**config.mk**
```make
export PLATFORM = ihp-sg13g2
export DESIGN_NAME = usb_packet_tx
export DESIGN_NICKNAME = d
export VERILOG_FILES = /design/src/rtl/usb_packet_tx.sv
export SDC_FILE = /design/constraint.sdc
export NUM_CORES = 1
export LEC_CHECK = 0
export BUFFER_PORTS_ARGS = -buffer_cell sg13g2_buf_2
export CAP_MARGIN = 20
export CORE_UTILIZATION = 45
export CTS_BUF_LIST = sg13g2_buf_8 sg13g2_buf_16
export DETAILED_ROUTE_END_ITERATION = 10
export GPL_TIMING_DRIVEN = 0
export PLACE_DENSITY = 0.69
export SLEW_MARGIN = 30
export SYNTH_ARGS = -nofsm -noshare
export SYNTH_HDL_FRONTEND = slang
export SYNTH_SLANG_ARGS = --single-unit
```
**constraint.sdc**
```tcl
create_clock -name clk -period 3.6 [get_ports clk]
set_input_delay 0.72 -clock clk [delete_from_list [all_inputs] [get_ports clk]]
set_output_delay 0.72 -clock clk [all_outputs]
set_load 0.02 [all_outputs]
```
**src/rtl/usb_packet_tx.sv**
```systemverilog
// ---------------------------------------------------------------------------
// usb_packet_tx
//
// Transmit side of the FT245-style USB FIFO link. On a Start request it frames
// one response packet for the host: a run of header symbols, Length payload
// bytes fetched from local RAM, then a run of trailer symbols. Each byte is
// pushed into the FT chip with the TXE#/WR handshake: wait for room (TXE# low),
// drive the bus, pulse WR high, drop WR (the FT latches on that falling edge),
// then release the bus and give TXE# time to update before the next byte.
//
// Ports:
//   clk          system clock
//   reset        asynchronous, active-high reset
//   Start        one-cycle request to send a packet (ignored while Busy)
//   Length       payload byte count, sampled with Start (0 allowed)
//   Busy         packet in progress
//   Done         one-cycle pulse at end of packet (normal or aborted)
//   Error        sticky TXE# timeout flag, cleared by the next accepted Start
//   RAM_Addr     payload read address
//   RAM_RE       payload read strobe; RAM_Data is valid the following cycle
//   RAM_Data     payload byte from RAM
//   FT_TXEn      FT TX FIFO full flag, active low, asynchronous to clk
//   FT_WR        write strobe to the FT
//   FT_OE        enable for the FT data bus output buffer
//   FT_DATA_Out  byte driven to the FT
// ---------------------------------------------------------------------------
module usb_packet_tx #(
  parameter logic [7:0] HEADER_KEY_SYMBOL         = 8'h55,
  parameter int         HEADER_KEY_SYMBOL_NUMBER  = 12,
  parameter logic [7:0] TRAILER_KEY_SYMBOL        = 8'hAA,
  parameter int         TRAILER_KEY_SYMBOL_NUMBER = 8,
  parameter int         ADDR_W                    = 8,
  parameter int         WR_PULSE                  = 3,
  parameter int         RECOVERY                  = 4,
  parameter int         TIMEOUT                   = 1000
) (
  input  logic              clk,
  input  logic              reset,
  input  logic              Start,
  input  logic [ADDR_W-1:0] Length,
  output logic              Busy,
  output logic              Done,
  output logic              Error,
  output logic [ADDR_W-1:0] RAM_Addr,
  output logic              RAM_RE,
  input  logic [7:0]        RAM_Data,
  input  logic              FT_TXEn,
  output logic              FT_WR,
  output logic              FT_OE,
  output logic [7:0]        FT_DATA_Out
);

  // The byte counter must hold both symbol counts (up to 255) and Length.
  localparam int CNT_W   = (ADDR_W > 8) ? ADDR_W : 8;
  localparam int TMR_MAX = (WR_PULSE > RECOVERY) ? WR_PULSE : RECOVERY;
  localparam int TMR_W   = $clog2(TMR_MAX + 1);
  localparam int WAIT_W  = $clog2(TIMEOUT + 1);

  localparam logic [CNT_W-1:0]  HDR_CNT    = CNT_W'(HEADER_KEY_SYMBOL_NUMBER);
  localparam logic [CNT_W-1:0]  TRL_LAST   = CNT_W'(TRAILER_KEY_SYMBOL_NUMBER - 1);
  localparam logic [TMR_W-1:0]  STROBE_END = TMR_W'(WR_PULSE - 1);
  localparam logic [TMR_W-1:0]  RECOV_END  = TMR_W'(RECOVERY - 1);
  localparam logic [WAIT_W-1:0] WAIT_END   = WAIT_W'(TIMEOUT - 1);

  localparam logic [3:0] S_IDLE    = 4'd0;
  localparam logic [3:0] S_NEXT    = 4'd1;
  localparam logic [3:0] S_FETCH   = 4'd2;
  localparam logic [3:0] S_CAPTURE = 4'd3;
  localparam logic [3:0] S_WAITTXE = 4'd4;
  localparam logic [3:0] S_SETUP   = 4'd5;
  localparam logic [3:0] S_STROBE  = 4'd6;
  localparam logic [3:0] S_HOLD    = 4'd7;
  localparam logic [3:0] S_RECOVER = 4'd8;

  localparam logic [1:0] PH_HEADER  = 2'd0;
  localparam logic [1:0] PH_PAYLOAD = 2'd1;
  localparam logic [1:0] PH_TRAILER = 2'd2;

  logic [3:0]        state_q,   state_d;
  logic [1:0]        phase_q,   phase_d;
  logic [CNT_W-1:0]  cnt_q,     cnt_d;
  logic [ADDR_W-1:0] len_q,     len_d;
  logic [ADDR_W-1:0] addr_q,    addr_d;
  logic [7:0]        byte_q,    byte_d;
  logic [WAIT_W-1:0] waitCnt_q, waitCnt_d;
  logic [TMR_W-1:0]  tmr_q,     tmr_d;
  logic              done_q,    done_d;
  logic              error_q,   error_d;
  logic              ramRe_q,   ramRe_d;
  logic              ftWr_q,    ftWr_d;
  logic              ftOe_q,    ftOe_d;
  logic [7:0]        ftData_q,  ftData_d;
  logic              txeMeta_q, txeSync_q;
  logic [CNT_W-1:0]  lenExt;

  assign lenExt = CNT_W'(len_q);

  // Two-flop synchronizer for the asynchronous FIFO-full flag. It resets to
  // "full" so nothing is written before the real flag has been observed.
  always_ff @(posedge clk or posedge reset) begin
    if (reset) begin
      txeMeta_q <= 1'b1;
      txeSync_q <= 1'b1;
    end else begin
      txeMeta_q <= FT_TXEn;
      txeSync_q <= txeMeta_q;
    end
  end

  // Packet sequencer. NEXT decides which phase supplies the next byte and
  // performs phase changes in the same cycle, so an empty payload phase costs
  // no extra cycles. The byte counter is advanced at the end of RECOVER.
  always_comb begin
    state_d   = state_q;
    phase_d   = phase_q;
    cnt_d     = cnt_q;
    len_d     = len_q;
    addr_d    = addr_q;
    byte_d    = byte_q;
    waitCnt_d = waitCnt_q;
    tmr_d     = tmr_q;
    done_d    = 1'b0;
    error_d   = error_q;

    case (state_q)
      S_IDLE: begin
        if (Start) begin
          len_d     = Length;
          error_d   = 1'b0;
          addr_d    = '0;
          phase_d   = PH_HEADER;
          cnt_d     = '0;
          waitCnt_d = '0;
          state_d   = S_NEXT;
        end
      end

      S_NEXT: begin
        case (phase_q)
          PH_HEADER: begin
            if (cnt_q != HDR_CNT) begin
              byte_d  = HEADER_KEY_SYMBOL;
              state_d = S_WAITTXE;
            end else if (lenExt != '0) begin
              phase_d = PH_PAYLOAD;
              cnt_d   = '0;
              state_d = S_FETCH;
            end else begin
              phase_d = PH_TRAILER;
              cnt_d   = '0;
              byte_d  = TRAILER_KEY_SYMBOL;
              state_d = S_WAITTXE;
            end
          end
          PH_PAYLOAD: begin
            if (cnt_q != lenExt) begin
              state_d = S_FETCH;
            end else begin
              phase_d = PH_TRAILER;
              cnt_d   = '0;
              byte_d  = TRAILER_KEY_SYMBOL;
              state_d = S_WAITTXE;
            end
          end
          default: begin
            byte_d  = TRAILER_KEY_SYMBOL;
            state_d = S_WAITTXE;
          end
        endcase
      end

      S_FETCH: begin
        state_d = S_CAPTURE;
      end

      S_CAPTURE: begin
        byte_d  = RAM_Data;
        addr_d  = addr_q + ADDR_W'(1);
        state_d = S_WAITTXE;
      end

      // The wait counter is per byte; a host that stops draining the FIFO
      // aborts the packet instead of hanging the link.
      S_WAITTXE: begin
        if (!txeSync_q) begin
          state_d = S_SETUP;
        end else if (waitCnt_q == WAIT_END) begin
          error_d = 1'b1;
          done_d  = 1'b1;
          state_d = S_IDLE;
        end else begin
          waitCnt_d = waitCnt_q + WAIT_W'(1);
        end
      end

      S_SETUP: begin
        tmr_d   = '0;
        state_d = S_STROBE;
      end

      S_STROBE: begin
        if (tmr_q == STROBE_END) begin
          state_d = S_HOLD;
        end else begin
          tmr_d = tmr_q + TMR_W'(1);
        end
      end

      S_HOLD: begin
        tmr_d   = '0;
        state_d = S_RECOVER;
      end

      // RECOVER spans the synchronizer latency, so the TXE# value seen in the
      // next WAIT already reflects the byte just written.
      S_RECOVER: begin
        waitCnt_d = '0;
        if (tmr_q == RECOV_END) begin
          if (phase_q == PH_TRAILER && cnt_q == TRL_LAST) begin
            done_d  = 1'b1;
            state_d = S_IDLE;
          end else begin
            cnt_d   = cnt_q + CNT_W'(1);
            state_d = S_NEXT;
          end
        end else begin
          tmr_d = tmr_q + TMR_W'(1);
        end
      end

      default: begin
        state_d = S_IDLE;
      end
    endcase
  end

  // Bus-side outputs are decoded from the next state and registered so the
  // strobe and enable leaving the chip are glitch-free flop outputs.
  always_comb begin
    ramRe_d  = (state_d == S_FETCH);
    ftWr_d   = (state_d == S_STROBE);
    ftOe_d   = (state_d == S_SETUP) || (state_d == S_STROBE) || (state_d == S_HOLD);
    ftData_d = ftOe_d ? byte_d : 8'h00;
  end

  // State and output registers; an asynchronous reset drops the bus at once.
  always_ff @(posedge clk or posedge reset) begin
    if (reset) begin
      state_q   <= S_IDLE;
      phase_q   <= PH_HEADER;
      cnt_q     <= '0;
      len_q     <= '0;
      addr_q    <= '0;
      byte_q    <= '0;
      waitCnt_q <= '0;
      tmr_q     <= '0;
      done_q    <= 1'b0;
      error_q   <= 1'b0;
      ramRe_q   <= 1'b0;
      ftWr_q    <= 1'b0;
      ftOe_q    <= 1'b0;
      ftData_q  <= '0;
    end else begin
      state_q   <= state_d;
      phase_q   <= phase_d;
      cnt_q     <= cnt_d;
      len_q     <= len_d;
      addr_q    <= addr_d;
      byte_q    <= byte_d;
      waitCnt_q <= waitCnt_d;
      tmr_q     <= tmr_d;
      done_q    <= done_d;
      error_q   <= error_d;
      ramRe_q   <= ramRe_d;
      ftWr_q    <= ftWr_d;
      ftOe_q    <= ftOe_d;
      ftData_q  <= ftData_d;
    end
  end

  assign Busy        = (state_q != S_IDLE);
  assign Done        = done_q;
  assign Error       = error_q;
  assign RAM_Addr    = addr_q;
  assign RAM_RE      = ramRe_q;
  assign FT_WR       = ftWr_q;
  assign FT_OE       = ftOe_q;
  assign FT_DATA_Out = ftData_q;

endmodule

```
; ---- After elaboration in Yosys (flattened, before gate mapping)
; Cells that the tools add are included.
[totals]
reg_bits = 66
wordCells = 119
output_inout_bits = 22
inputBits = 20
[op_classes]
add_sub_neg = 4
muxes = 47
eq_ne = 31
n_reduce_logical = 21
[op_table]
columns = cell, n
row1 = $mux W8, 9
row2 = $pmux W8 S2, 4
row3 = $pmux W4 S9, 1
row4 = $mux W10, 3
row5 = $pmux W10 S3, 1
row6 = $eq A4 B3 Y1 const B, 7
row7 = $pmux W8 S3, 1
row8 = $mux W4, 5
row9 = $add A8 B1 Y8 const B, 2
row10 = $ne A2 B2 Y1 const B, 8
row11 = $mux W3, 5
row12 = $eq A4 B2 Y1 const B, 3
row13 = $add A10 B1 Y10 const B, 1
row14 = $eq A10 B10 Y1 const B, 1
row15 = $ne A3 B3 Y1 const B, 3
row16 = $pmux W3 S3, 1
row17 = $reduce_bool A3 Y1, 3
row18 = $eq A8 B3 Y1 const B, 1
row19 = $mux W1, 8
row20 = $mux W2, 4
row21 = $ne A8 B4 Y1 const B, 1
row22 = $ne A8 B8 Y1, 1
row23 = $pmux W2 S2, 2
row24 = $pmux W4 S2, 1
row25 = 20 further kinds, 27

; ---- Logic depth before layout (Yosys ltp)
; Gate-level depths: netlist of the first run.
[logic_depth]
depth_word = 9
depth_mapped = 8

; ---- Worst setup path after synthesis of the first run
; No wires, ideal clock.
[synth_path]
path_type = input to register
from = input Start
to = register waitCnt_q[7]
path_slack_ns = 2.093
arrival_time_ns = 1.390
path_buffers = 1
path_stages = 6
cell_sequence = or3_1 -> nand4_1 -> a21o_1 -> buf_2 -> or4_1 -> nand2_1
[synth_via]
elab_chain_cells = 2
[synth_rtl]
columns = element, line
row1 = from (decl), 39  ; input logic Start,
row2 = $ne A2 B2 Y1 (no source line), --
row3 = $reduce_and A4 Y1 (no source line), --
row4 = to (signal assigned), 270  ; waitCnt_q <= waitCnt_d;
row5 = to (decl), 85  ; logic [WAIT_W-1:0] waitCnt_q, waitCnt_d;
; Every way passes these cells.
; A chain may end at the register's enable or synchronous reset.

; ---- Worst setup path after layout of the first run
[layout_path]
from = register state_q[1]
to = output Busy
[layout_via]
elab_chain_cells = 1
[layout_rtl]
columns = element, line
row1 = from (decl), 79  ; logic [3:0] state_q, state_d;
row2 = from (signal assigned), 264  ; state_q <= state_d;
row3 = $reduce_bool A4 Y1, 281  ; assign Busy = (state_q != S_IDLE);
row4 = to (decl), 41  ; output logic Busy,
; Every way passes these cells.

==> out/qor.txt, run 1 <==
Peak Freq -> 519.5 MHz
HP Class -> flop to flop
Clk Latency, worst-skew pair -> 290 ps
Wire per inst -> 24.96 um
Num CTS Buffers -> 17
CTS sink cnt -> 66
Hold endpoint -> txeSync_q$_DFF_PP1_
Ports -> 42
Core Area -> 13390 sq um
Leak -> 0.4102 uW
Worst path bufs/invs -> 3
CTS tree -> done
DRC Markers -> 0
Initial Util -> 0.4714
Period utilization -> 0.5347
Initial antenna violation count -> 0
Setup violators final -> 0
R2r worst-path depth -> 9
Max Root-Sink Buffers -> 2
Cells after Synth -> 370
Flop-to-flop setup slack -> 1970 ps
IR Drop Worst-Case VDD -> 4779 uV
Crit path capture type -> primary output
Worst path slowest cell -> nor2_1
WS Path Type -> flop to primary output
# H-tree levels -> 4
TAP cells -> 0
Placed insts -> 432
Syn nets -> 390
Final setup TNS -> 0 ps
Design area -> 7662 sq um
Clock slew at reported path FFs -> 30 ps
Cell family with most CP delay -> simple AND/OR/NAND/NOR gates
Yosys reg bits -> 66
Hold Crit Start -> txeMeta_q$_DFF_PP1_
Synth cell types -> 34
WHS -> 193.2 ps
Post-Layout Cell Count -> 463
Final Max Tran Viols -> 0
GR Overflow Total -> 0
DPL Wire Length -> 8.785 mm
Antenna-violating nets left -> 0
Final hold vios -> 0
Worst Skew -> 4.294 ps
Layout fillers -> 707
WL final -> 11.56 mm
Gr usage total -> 0.07069
Reg2reg end -> waitCnt_q[7]$_DFFE_PP0P_
Worst Path Arrival -> 1200 ps
Max Cap Viol -> 0
Clk root buf -> buf_8
Reg-to-Reg Start -> state_q[1]$_DFF_PP0_
Relative slew margins -> 0.8398
Fin crit period -> 1925 ps
Rows -> 30
Synth warn -> 1
Die Wd -> 153.4 um
First-pass GRT wire length -> 19.04 mm
Placer congestion estimate -> 0.4564
Max-fanout violation count -> 1
Final setup margin -> 1675 ps
RSZ-0062 raised after global routing -> no
Syn-to-layout area delta -> 21.39%
Critical path cell sequence -> buf_4 > buf_1 > nor2_1 > nand2_1 > buf_2
Post-CTS setup buffers -> 0
Sequential share of the synthesized area -> 0.5122
Outcome -> finished, violations left
Diodes inserted -> 0
Hold buffers post-CTS -> 0
Crit start category -> flop
Die height -> 153.4 um
Area after DPL -> 6837 sq um
Drt pass-1 iters -> 4
Max Fanout on Critical Path -> 8
Failing checks -> max-fanout violations
Cts repair resizes -> 0
Drt initial violations -> 229
Critical Path RT -> 2880 ps
Vias in the first global route -> 3024
Post-Syn Area -> 6312 sq um
Final Net Count -> 471
Share of cells above drive strength 1 -> 0.1620
Worst-margin pin slew -> 401.7 ps
Vias/cell -> 6.404
Total number of vias -> 2965
Syn Area/Cell -> 17.06 sq um
# port buffers -> 41
Die area -> 23540 sq um
Critical path's largest stage delay -> 260 ps
Largest net degree at the start of global routing -> 17
PwrDens -> 401.3 nW/um^2
Hold path cells -> 0
DP Worst Slack -> 1628 ps
[cells by family (layout without fill, tap and decap cells)]
family                    Yosys count  count (layout)  share of synthesized area
muxes                              12              12                    0.03449
DFF                                66              66                     0.5122
AOI/OAI and AO/OA                  91              91                     0.1492
buffers and inverters              35             128                    0.04082
and+or+nand+nor                   154             154                     0.2357
xor gates and xnor gates           12              12                    0.02759
[power breakdown]
group / internal, uW / switching (uW)
logic: 311 / 428
clock network: 675 / 271
registers: 1300 / 92.3
total: 2280 / 791
[metal layers]
layer   up-vias  wire (um)  track usage
Metal5        -          0            0
Metal4        0        299            0
Metal3       57       5002       0.1070
Metal2     1366       6255       0.1851
Metal1     1542          -            -
[worst max path at each step]
stage,from,end,cells past startpoint
floorplan,reset,Done$_DFF_PP0_,1
global placement,reset,FT_OE$_DFF_PP0_,2
detailed placement,reset,byte_q[2]$_DFF_PP0_,6
CTS,state_q[1]$_DFF_PP0_,Busy,5
global route,state_q[1]$_DFF_PP0_,Busy,5
finish,state_q[1]$_DFF_PP0_,Busy,5
[cells in the mapped netlist]
master    number  area share
dfrbpq_1      66        0.51
o21ai_1       36       0.052
nand2_1       30       0.034
nor2_1        29       0.033
a21oi_1       26       0.037
inv_1         19       0.016
a21o_1        13       0.026
mux2_1        12       0.034
nor3_1        12       0.017
a221oi_1      10       0.023
nand3_1       10       0.014
xor2_1        10       0.023
and2_1         9       0.013
or2_1          9       0.013
buf_1          8      0.0092
nand2b_1       8       0.011
or3_1          7       0.014
nand4_1        6       0.010
nor2b_1        6      0.0086
nor4_1         6       0.010
nor4_2         6       0.021
a22oi_1        5      0.0086
and4_1         4      0.0092
buf_2          4      0.0057
or4_1          4      0.0092
and3_1         3      0.0060
nand3b_1       3      0.0060
buf_4          2      0.0046
xnor2_1        2      0.0046
a21oi_2        1      0.0023
buf_8          1      0.0037
inv_2          1      0.0011
nand2_2        1      0.0017
nor3_2         1      0.0026
[metrics by stage]
stage | power, uW | util
final | 3075 | 0.5722
after global routing | 3228 | 0.5722
after CTS | 3091 | 0.5722
after detailed placement | 2134 | 0.5106
after global placement | 2093 | 0.4992
after floorplan | 1912 | -
[cells in the final DEF (no fill, tap or decap), drive strengths merged]
cell / count
inv: 34
or2: 9
buf: 94
nor2: 29
or4: 4
nand2b: 8
a21oi: 27
a22oi: 5
nand3: 10
xnor2: 2
nand2: 31
mux2: 12
nand3b: 3
nand4: 6
and2: 9
dfrbpq: 66
xor2: 10
or3: 7
and4: 4
nor3: 13
o21ai: 36
and3: 3
a221oi: 10
nor4: 12
a21o: 13
nor2b: 6
[registers in the layout, summed over array words and instances (netlist names)]
| register | flops |
|---|---|
| FT_OE | 1 |
| phase_q | 2 |
| txeMeta_q | 1 |
| Done | 1 |
| txeSync_q | 1 |
| FT_WR | 1 |
| Error | 1 |
| RAM_RE | 1 |
| waitCnt_q | 10 |
| RAM_Addr | 8 |
| state_q | 4 |
| lenExt | 8 |
| cnt_q | 8 |
| FT_DATA_Out | 8 |
| byte_q | 8 |
| tmr_q | 3 |
[final cells by class]
cell class / instances / area, sq um / area share
Clock inverter: 14 / 76.20 / 0.009946
Sequential cell: 66 / 3233 / 0.4220
Multi-Input combinational cell: 269 / 2821 / 0.3682
Buffer: 15 / 147.0 / 0.01918
Inverter: 20 / 110.7 / 0.01444
Clock buffer: 17 / 749.3 / 0.09780
Timing Repair Buffer: 62 / 524.4 / 0.06843
(Power assumes the default switching activity.)
==> run 2, diff against run 1 <==
--- a/config.mk
+++ b/config.mk
@@ -5,13 +5,14 @@
 export SDC_FILE = /design/constraint.sdc
 export NUM_CORES = 1
 export LEC_CHECK = 0
+export ABC_AREA = 1
 export BUFFER_PORTS_ARGS = -buffer_cell sg13g2_buf_2
 export CAP_MARGIN = 20
 export CORE_UTILIZATION = 45
 export CTS_BUF_LIST = sg13g2_buf_8 sg13g2_buf_16
 export DETAILED_ROUTE_END_ITERATION = 10
 export GPL_TIMING_DRIVEN = 0
-export PLACE_DENSITY = 0.69
+export PLACE_DENSITY = 0.72
 export SLEW_MARGIN = 30
 export SYNTH_ARGS = -nofsm -noshare
 export SYNTH_HDL_FRONTEND = slang
==> constraint.sdc (replaced) <==
create_clock -name clk -period 1.6 [get_ports clk]
set_input_delay 0.32 -clock clk [delete_from_list [all_inputs] [get_ports clk]]
set_output_delay 0.32 -clock clk [all_outputs]
set_load 0.02 [all_outputs]
==> run 2 against run 1 <==
  * The flow still finishes with violations (max-fanout violations)
  * Sequential power increased by 120%
  * Total power increased by 120%
  * Cell count increased by 4.1%
  * Final area decreased by 4.2%
  * Critical path depth increased by 4
  * Global-route usage decreased by 0.16 points
  * Clock power increased by 130%
  * Utilization decreased by 1.1 points
  * Synthesized cell count increased by 7.0%
  * Non-clock buffer count decreased by 18
  * Largest cell class unchanged
  * Highest routed layer unchanged
==> out/qor.txt, run 2 <==
Wire per inst -> 22.17 um
DP Worst Slack -> 178.4 ps
GR Overflow Total -> 0
WHS -> 145.2 ps
Antenna-violating nets left -> 0
Cell family with most CP delay -> simple AND/OR/NAND/NOR gates
Commonest non-fill, non-tap cells in the layout -> 68 x nand2_1, 66 x dfrbpq_1, 62 x inv_1
Drt pass-1 iters -> 4
Ports -> 42
DRC Markers -> 0
Syn nets -> 416
Max FFs per register -> 10
TAP cells -> 0
IR Drop Worst-Case VDD -> 15020 uV
Most common cell in the netlist -> nand2_1
Worst-margin pin slew -> 249.3 ps
Syn Area/Cell -> 15.23 sq um
PwrDens -> 920.7 nW/um^2
Final setup margin -> 155.1 ps
Most crowded layer after global routing -> Metal2
Crit path capture type -> flop
Vias in the first global route -> 2888
Num CTS Buffers -> 17
Hold buffers post-CTS -> 0
Critical path cell sequence -> nor2_2 > inv_4 > a21oi_1 > nand3_1 > nor2_2 > buf_4 > buf_1 > a21oi_1 > a21oi_1
Gr usage total -> 0.06908
First-pass GRT wire length -> 17.74 mm
Final Max Tran Viols -> 0
Crit start category -> flop
Clock slew at reported path FFs -> 30 ps
Synth warn -> 1
Placed insts -> 451
Share of cells above drive strength 1 -> 0.1971
Final setup TNS -> 0 ps
Top post-synthesis cells by area -> dfrbpq_1 54%, nand2_1 8.2%, nor2_1 5.2%
Initial antenna violation count -> 0
Die height -> 150.8 um
Top reg by flops -> waitCnt_q
Main synth FF type -> dfrbpq_1
# H-tree levels -> 4
Post-Layout Cell Count -> 482
Share of Yosys cell area claimed by the top area cell type -> 0.5359
Worst Path Arrival -> 1600 ps
Total number of vias -> 2778
Fin crit period -> 1445 ps
DPL Wire Length -> 8.152 mm
HP Class -> input pin to flop
Vias/cell -> 5.763
Max Fanout on Critical Path -> 8
Die area -> 22740 sq um
Core Area -> 13060 sq um
Rows -> 30
Drt initial violations -> 214
CTS sink cnt -> 66
Global routing Metal4 resource utilization -> 0.002038
Diodes inserted -> 0
WL final -> 10.68 mm
Most used cell, CP -> a21oi_1
Max-fanout violation count -> 1
WS Path Type -> flop to flop
Post-Syn Area -> 6033 sq um
Register area -> 3233 sq um
Failing checks -> max-fanout violations
Die Wd -> 150.8 um
Layout fillers -> 685
Setup violators final -> 0
Synth cell types -> 26
Max Cap Viol -> 0
Metal3 usage -> 0.1074
Critical path's largest stage delay -> 220 ps
Placer congestion estimate -> 0.5039
Final hold vios -> 0
CTS tree -> done
Critical Path RT -> 1750 ps
Syn-to-layout area delta -> 21.62%
Leak -> 0.4119 uW
Clk Latency, worst-skew pair -> 290 ps
Area taken by multi-input logic gates -> 2451 sq um
Initial Util -> 0.4618
Period utilization -> 0.9031
Worst path bufs/invs -> 3
Largest net degree at the start of global routing -> 17
Grt Metal2 use -> 0.1747
Worst path slowest cell -> dfrbpq_1
Final Net Count -> 490
Yosys top cell by area -> dfrbpq_1
List of most frequent post-synthesis cells -> 68 x nand2_1, 66 x dfrbpq_1, 49 x inv_1
Relative slew margins -> 0.9006
# port buffers -> 41
RSZ-0062 raised after global routing -> no
Sequential share of the synthesized area -> 0.5359
Cells after Synth -> 396
Yosys reg bits -> 66
Outcome -> finished, violations left
Most common cell after layout, fill and taps aside -> nand2_1
Clk root buf -> buf_8
Max Root-Sink Buffers -> 2
Peak Freq -> 692.1 MHz
Worst Skew -> 8.199 ps
## run 2: cell count changes in the layout (fill, tap and decap cells not counted), moves of 16 or more
cell     delta
nand2_2    +16
nand3_1    +17
nand2_1    +38
inv_1      +29
## run 2: final timing paths
check,start,endpoint,slack (ps),cells after the start
setup / recovery,state_q[1]$_DFF_PP0_,waitCnt_q[0]$_DFFE_PP0P_,160,9
hold / removal,FT_TXEn,txeMeta_q$_DFF_PP1_,150,2
setup reg to reg,state_q[1]$_DFF_PP0_,waitCnt_q[0]$_DFFE_PP0P_,160,9
hold reg to reg,txeMeta_q$_DFF_PP1_,txeSync_q$_DFF_PP1_,190,0
max in group asynchronous,reset,waitCnt_q[6]$_DFFE_PP0P_,620,5
min in group asynchronous,reset,waitCnt_q[8]$_DFFE_PP0P_,400,3
## run 2: power breakdown
group | internal, uW | total (uW) | switching [uW]
clock | 1520 | 2130 | 611
sequential | 2910 | 3120 | 201
combinational | 554 | 1510 | 956
total | 4990 | 6760 | 1770
## run 2: layout make-up
| class | count | area share |
|---|---|---|
| flip-flops and latches | 66 | 0.4407 |
| clock buffers | 17 | 0.1021 |
| repair buffers | 55 | 0.06454 |
| plain buffers | 4 | 0.007171 |
| multi-input cells | 273 | 0.3341 |
| clock inverters | 14 | 0.01039 |
| inverters | 53 | 0.04105 |
## run 2: kinds of logic (layout without fill, tap and decap cells)
kind of cell / count (synthesis) / in the layout / share of synthesized area
AND/OR/NAND/NOR: 205 / 205 / 0.2905
flip-flops: 66 / 66 / 0.5359
buffers and inverters: 57 / 143 / 0.05835
AO/OA/AOI/OAI: 56 / 56 / 0.08510
XOR/XNOR: 10 / 10 / 0.02406
multiplexers: 2 / 2 / 0.006015
## run 2: layer usage
metal,share of wire,wire length [um],vias to the layer above
Metal1,-,-,1488
Metal5,0,0,-
Metal2,0.54,5771,1241
Metal4,0.025,272,0
Metal3,0.43,4641,49
## run 2: what timing repair did
action                                  in CTS  in global routing
gates resized for setup                      0                  1
endpoints found under the setup margin       0                  3
setup buffers                                0                  0
## run 2: per-stage QoR
step	utilization	area [sq um]	total power, uW
global route	0.5617	7337	7096
detailed placement	0.4982	6508	4626
finish	0.5617	7337	6756
global placement	0.4904	6407	4552
CTS	0.5614	7334	6786
floorplan	-	6035	4176
==> run 3, diff against run 2 <==
--- a/config.mk
+++ b/config.mk
@@ -6,8 +6,10 @@
 export NUM_CORES = 1
 export LEC_CHECK = 0
 export ABC_AREA = 1
+export ABC_CLOCK_PERIOD_IN_PS = 1600
 export BUFFER_PORTS_ARGS = -buffer_cell sg13g2_buf_2
 export CAP_MARGIN = 20
+export CORE_ASPECT_RATIO = 0.75
 export CORE_UTILIZATION = 45
 export CTS_BUF_LIST = sg13g2_buf_8 sg13g2_buf_16
 export DETAILED_ROUTE_END_ITERATION = 10
==> constraint.sdc (replaced) <==
create_clock -name clk -period 1.6 [get_ports clk]
set_input_delay 0.32 -clock clk [delete_from_list [all_inputs] [get_ports clk]]
set_output_delay 0.32 -clock clk [all_outputs]
set_load 0.01 [all_outputs]
==> run 3 against run 2 <==
  * The run still ends with max-fanout violations unresolved
  * Wire length rose by 0.90%
  * Register-to-register slack barely moved
  * Critical path depth did not move
  * Clock skew fell by 3.7 ps
  * Clock power barely moved
  * Sequential share of layout area barely moved
  * Via count rose by 1.3%
  * Final area barely moved
  * Critical path type unchanged
  * Critical endpoint is now waitCnt_q[1]$_DFFE_PP0P_
  * Largest cell class unchanged
==> out/qor.txt, run 3 (synthesized netlist as in run 2, its figures left out) <==
DRC Markers -> 0
Ports -> 42
Leak -> 0.4118 uW
Num CTS Buffers -> 17
Initial Util -> 0.4600
Final setup TNS -> 0 ps
Drt pass-1 iters -> 4
Largest net degree at the start of global routing -> 17
Core Area -> 13110 sq um
Clock power frac -> 0.317
Die area -> 22820 sq um
Metal3 usage -> 0.1182
Commonest non-fill, non-tap cells in the layout -> 68 x nand2_1, 66 x dfrbpq_1, 62 x inv_1
PwrDens -> 914.1 nW/um^2
Post-Layout Cell Count -> 482
Placed insts -> 451
Hold path cells -> 2
WS Path Type -> flop to flop
CTS tree -> done
Outcome -> finished, violations left
Vias/cell -> 5.840
Most common cell after layout, fill and taps aside -> nand2_1
Flop pwr share -> 0.466
Drt initial violations -> 189
Clk root buf -> buf_8
Rows -> 26
Max Root-Sink Buffers -> 2
Clock slew at reported path FFs -> 30 ps
Worst-margin pin slew -> 298.2 ps
GR Overflow Total -> 0
Max Fanout on Critical Path -> 8
RSZ-0062 raised after global routing -> no
DPL Wire Length -> 8.170 mm
Vias in the first global route -> 2943
TAP cells -> 0
Final setup margin -> 157.9 ps
Global routing Metal4 resource utilization -> 0
Syn-to-layout area delta -> 21.56%
Max FFs per register -> 10
Die Wd -> 168.7 um
Crit path capture type -> flop
Logic pwr share -> 0.217
Share of cells above drive strength 1 -> 0.1950
Placer congestion estimate -> 0.5127
Max Cap Viol -> 0
Most crowded layer after global routing -> Metal2
First-pass GRT wire length -> 17.77 mm
Die height -> 135.3 um
Final Max Tran Viols -> 0
Max-fanout violation count -> 1
Initial antenna violation count -> 0
Psw -> 1719 uW
Clk Latency, worst-skew pair -> 290 ps
HP Class -> input pin to flop
Setup violators final -> 0
Top reg by flops -> waitCnt_q
# port buffers -> 41
Total number of vias -> 2815
Final Net Count -> 490
Diodes inserted -> 0
P_int -> 4984 uW
Period utilization -> 0.9013
Final hold vios -> 0
Hold buffers post-CTS -> 0
Peak Freq -> 693.4 MHz
Relative slew margins -> 0.8811
Crit start category -> flop
Worst Skew -> 4.534 ps
Grt Metal2 use -> 0.1642
Switching fraction of total power -> 0.2564
Post-CTS setup buffers -> 0
IR Drop Worst-Case VDD -> 17800 uV
R2r worst-path depth -> 9
# H-tree levels -> 4
DP Worst Slack -> 180.4 ps
Cts repair resizes -> 0
WL final -> 10.78 mm
Failing checks -> max-fanout violations
Fin crit period -> 1442 ps
Gr usage total -> 0.06924
Antenna-violating nets left -> 0
Critical Path RT -> 1750 ps
CTS sink cnt -> 66
Wire per inst -> 22.37 um
Worst Path Arrival -> 1590 ps
[run 3: cell types whose count changed in the layout (fill, tap and decap cells not counted)]
cell    change
nor2_2      -1
nor2_1      +1
[run 3: final timing paths]
check	from	end	slack [ps]
max in group asynchronous	reset	FT_DATA_Out[7]$_DFF_PP0_	560
min in group asynchronous	reset	lenExt[3]$_DFFE_PP0P_	470
min reg2reg	txeMeta_q$_DFF_PP1_	txeSync_q$_DFF_PP1_	190
max	state_q[1]$_DFF_PP0_	waitCnt_q[1]$_DFFE_PP0P_	160
min	FT_TXEn	txeMeta_q$_DFF_PP1_	140
max reg2reg	state_q[1]$_DFF_PP0_	waitCnt_q[1]$_DFFE_PP0P_	160
[run 3: through the flow]
step	total power [uW]	utilization	hold WS (ps)	cell area, sq um
final	6704	0.5592	139.1	7334
after global routing	7040	0.5592	117.8	7334
after CTS	6735	0.5592	128.8	7334
after detailed placement	4582	0.4963	186.3	6508
after global placement	4515	0.4885	187.0	6407
after floorplan	4122	-	183.6	6035
[run 3: layout make-up]
| class | instances | area (sq um) |
|---|---|---|
| buffer | 4 | 52.62 |
| fill | 703 | 5781 |
| inverter | 53 | 301.2 |
| sequential | 66 | 3233 |
| clock buffer | 17 | 749.3 |
| timing repair buffer | 55 | 473.6 |
| clock inverter | 14 | 76.20 |
| multi-input combinational | 273 | 2448 |
[run 3: routing by layer]
metal,vias to the layer above,wire length [um]
Metal1,1486,-
Metal2,1278,5433
Metal3,51,5149
Metal4,0,197
Metal5,-,0
[run 3: critical path: stages, from the launching register on]
cell and delay (ps):
dfrbpq_1 230, nor2_2 170, inv_4 60, a21oi_1 70, nand3_1 140, nor2_2 140, buf_4 130, buf_1 160
a21oi_1 100, nor3_1 110
[run 3: power groups by stage]
stage | Clock [uW] | Combinational (uW) | Sequential [uW]
final | 2130 | 1460 | 3120
after global routing | 2230 | 1650 | 3160
after CTS | 2150 | 1460 | 3130
after detailed placement | 0 | 1440 | 3140
after global placement | 0 | 1390 | 3120
after floorplan | 0 | 1010 | 3110
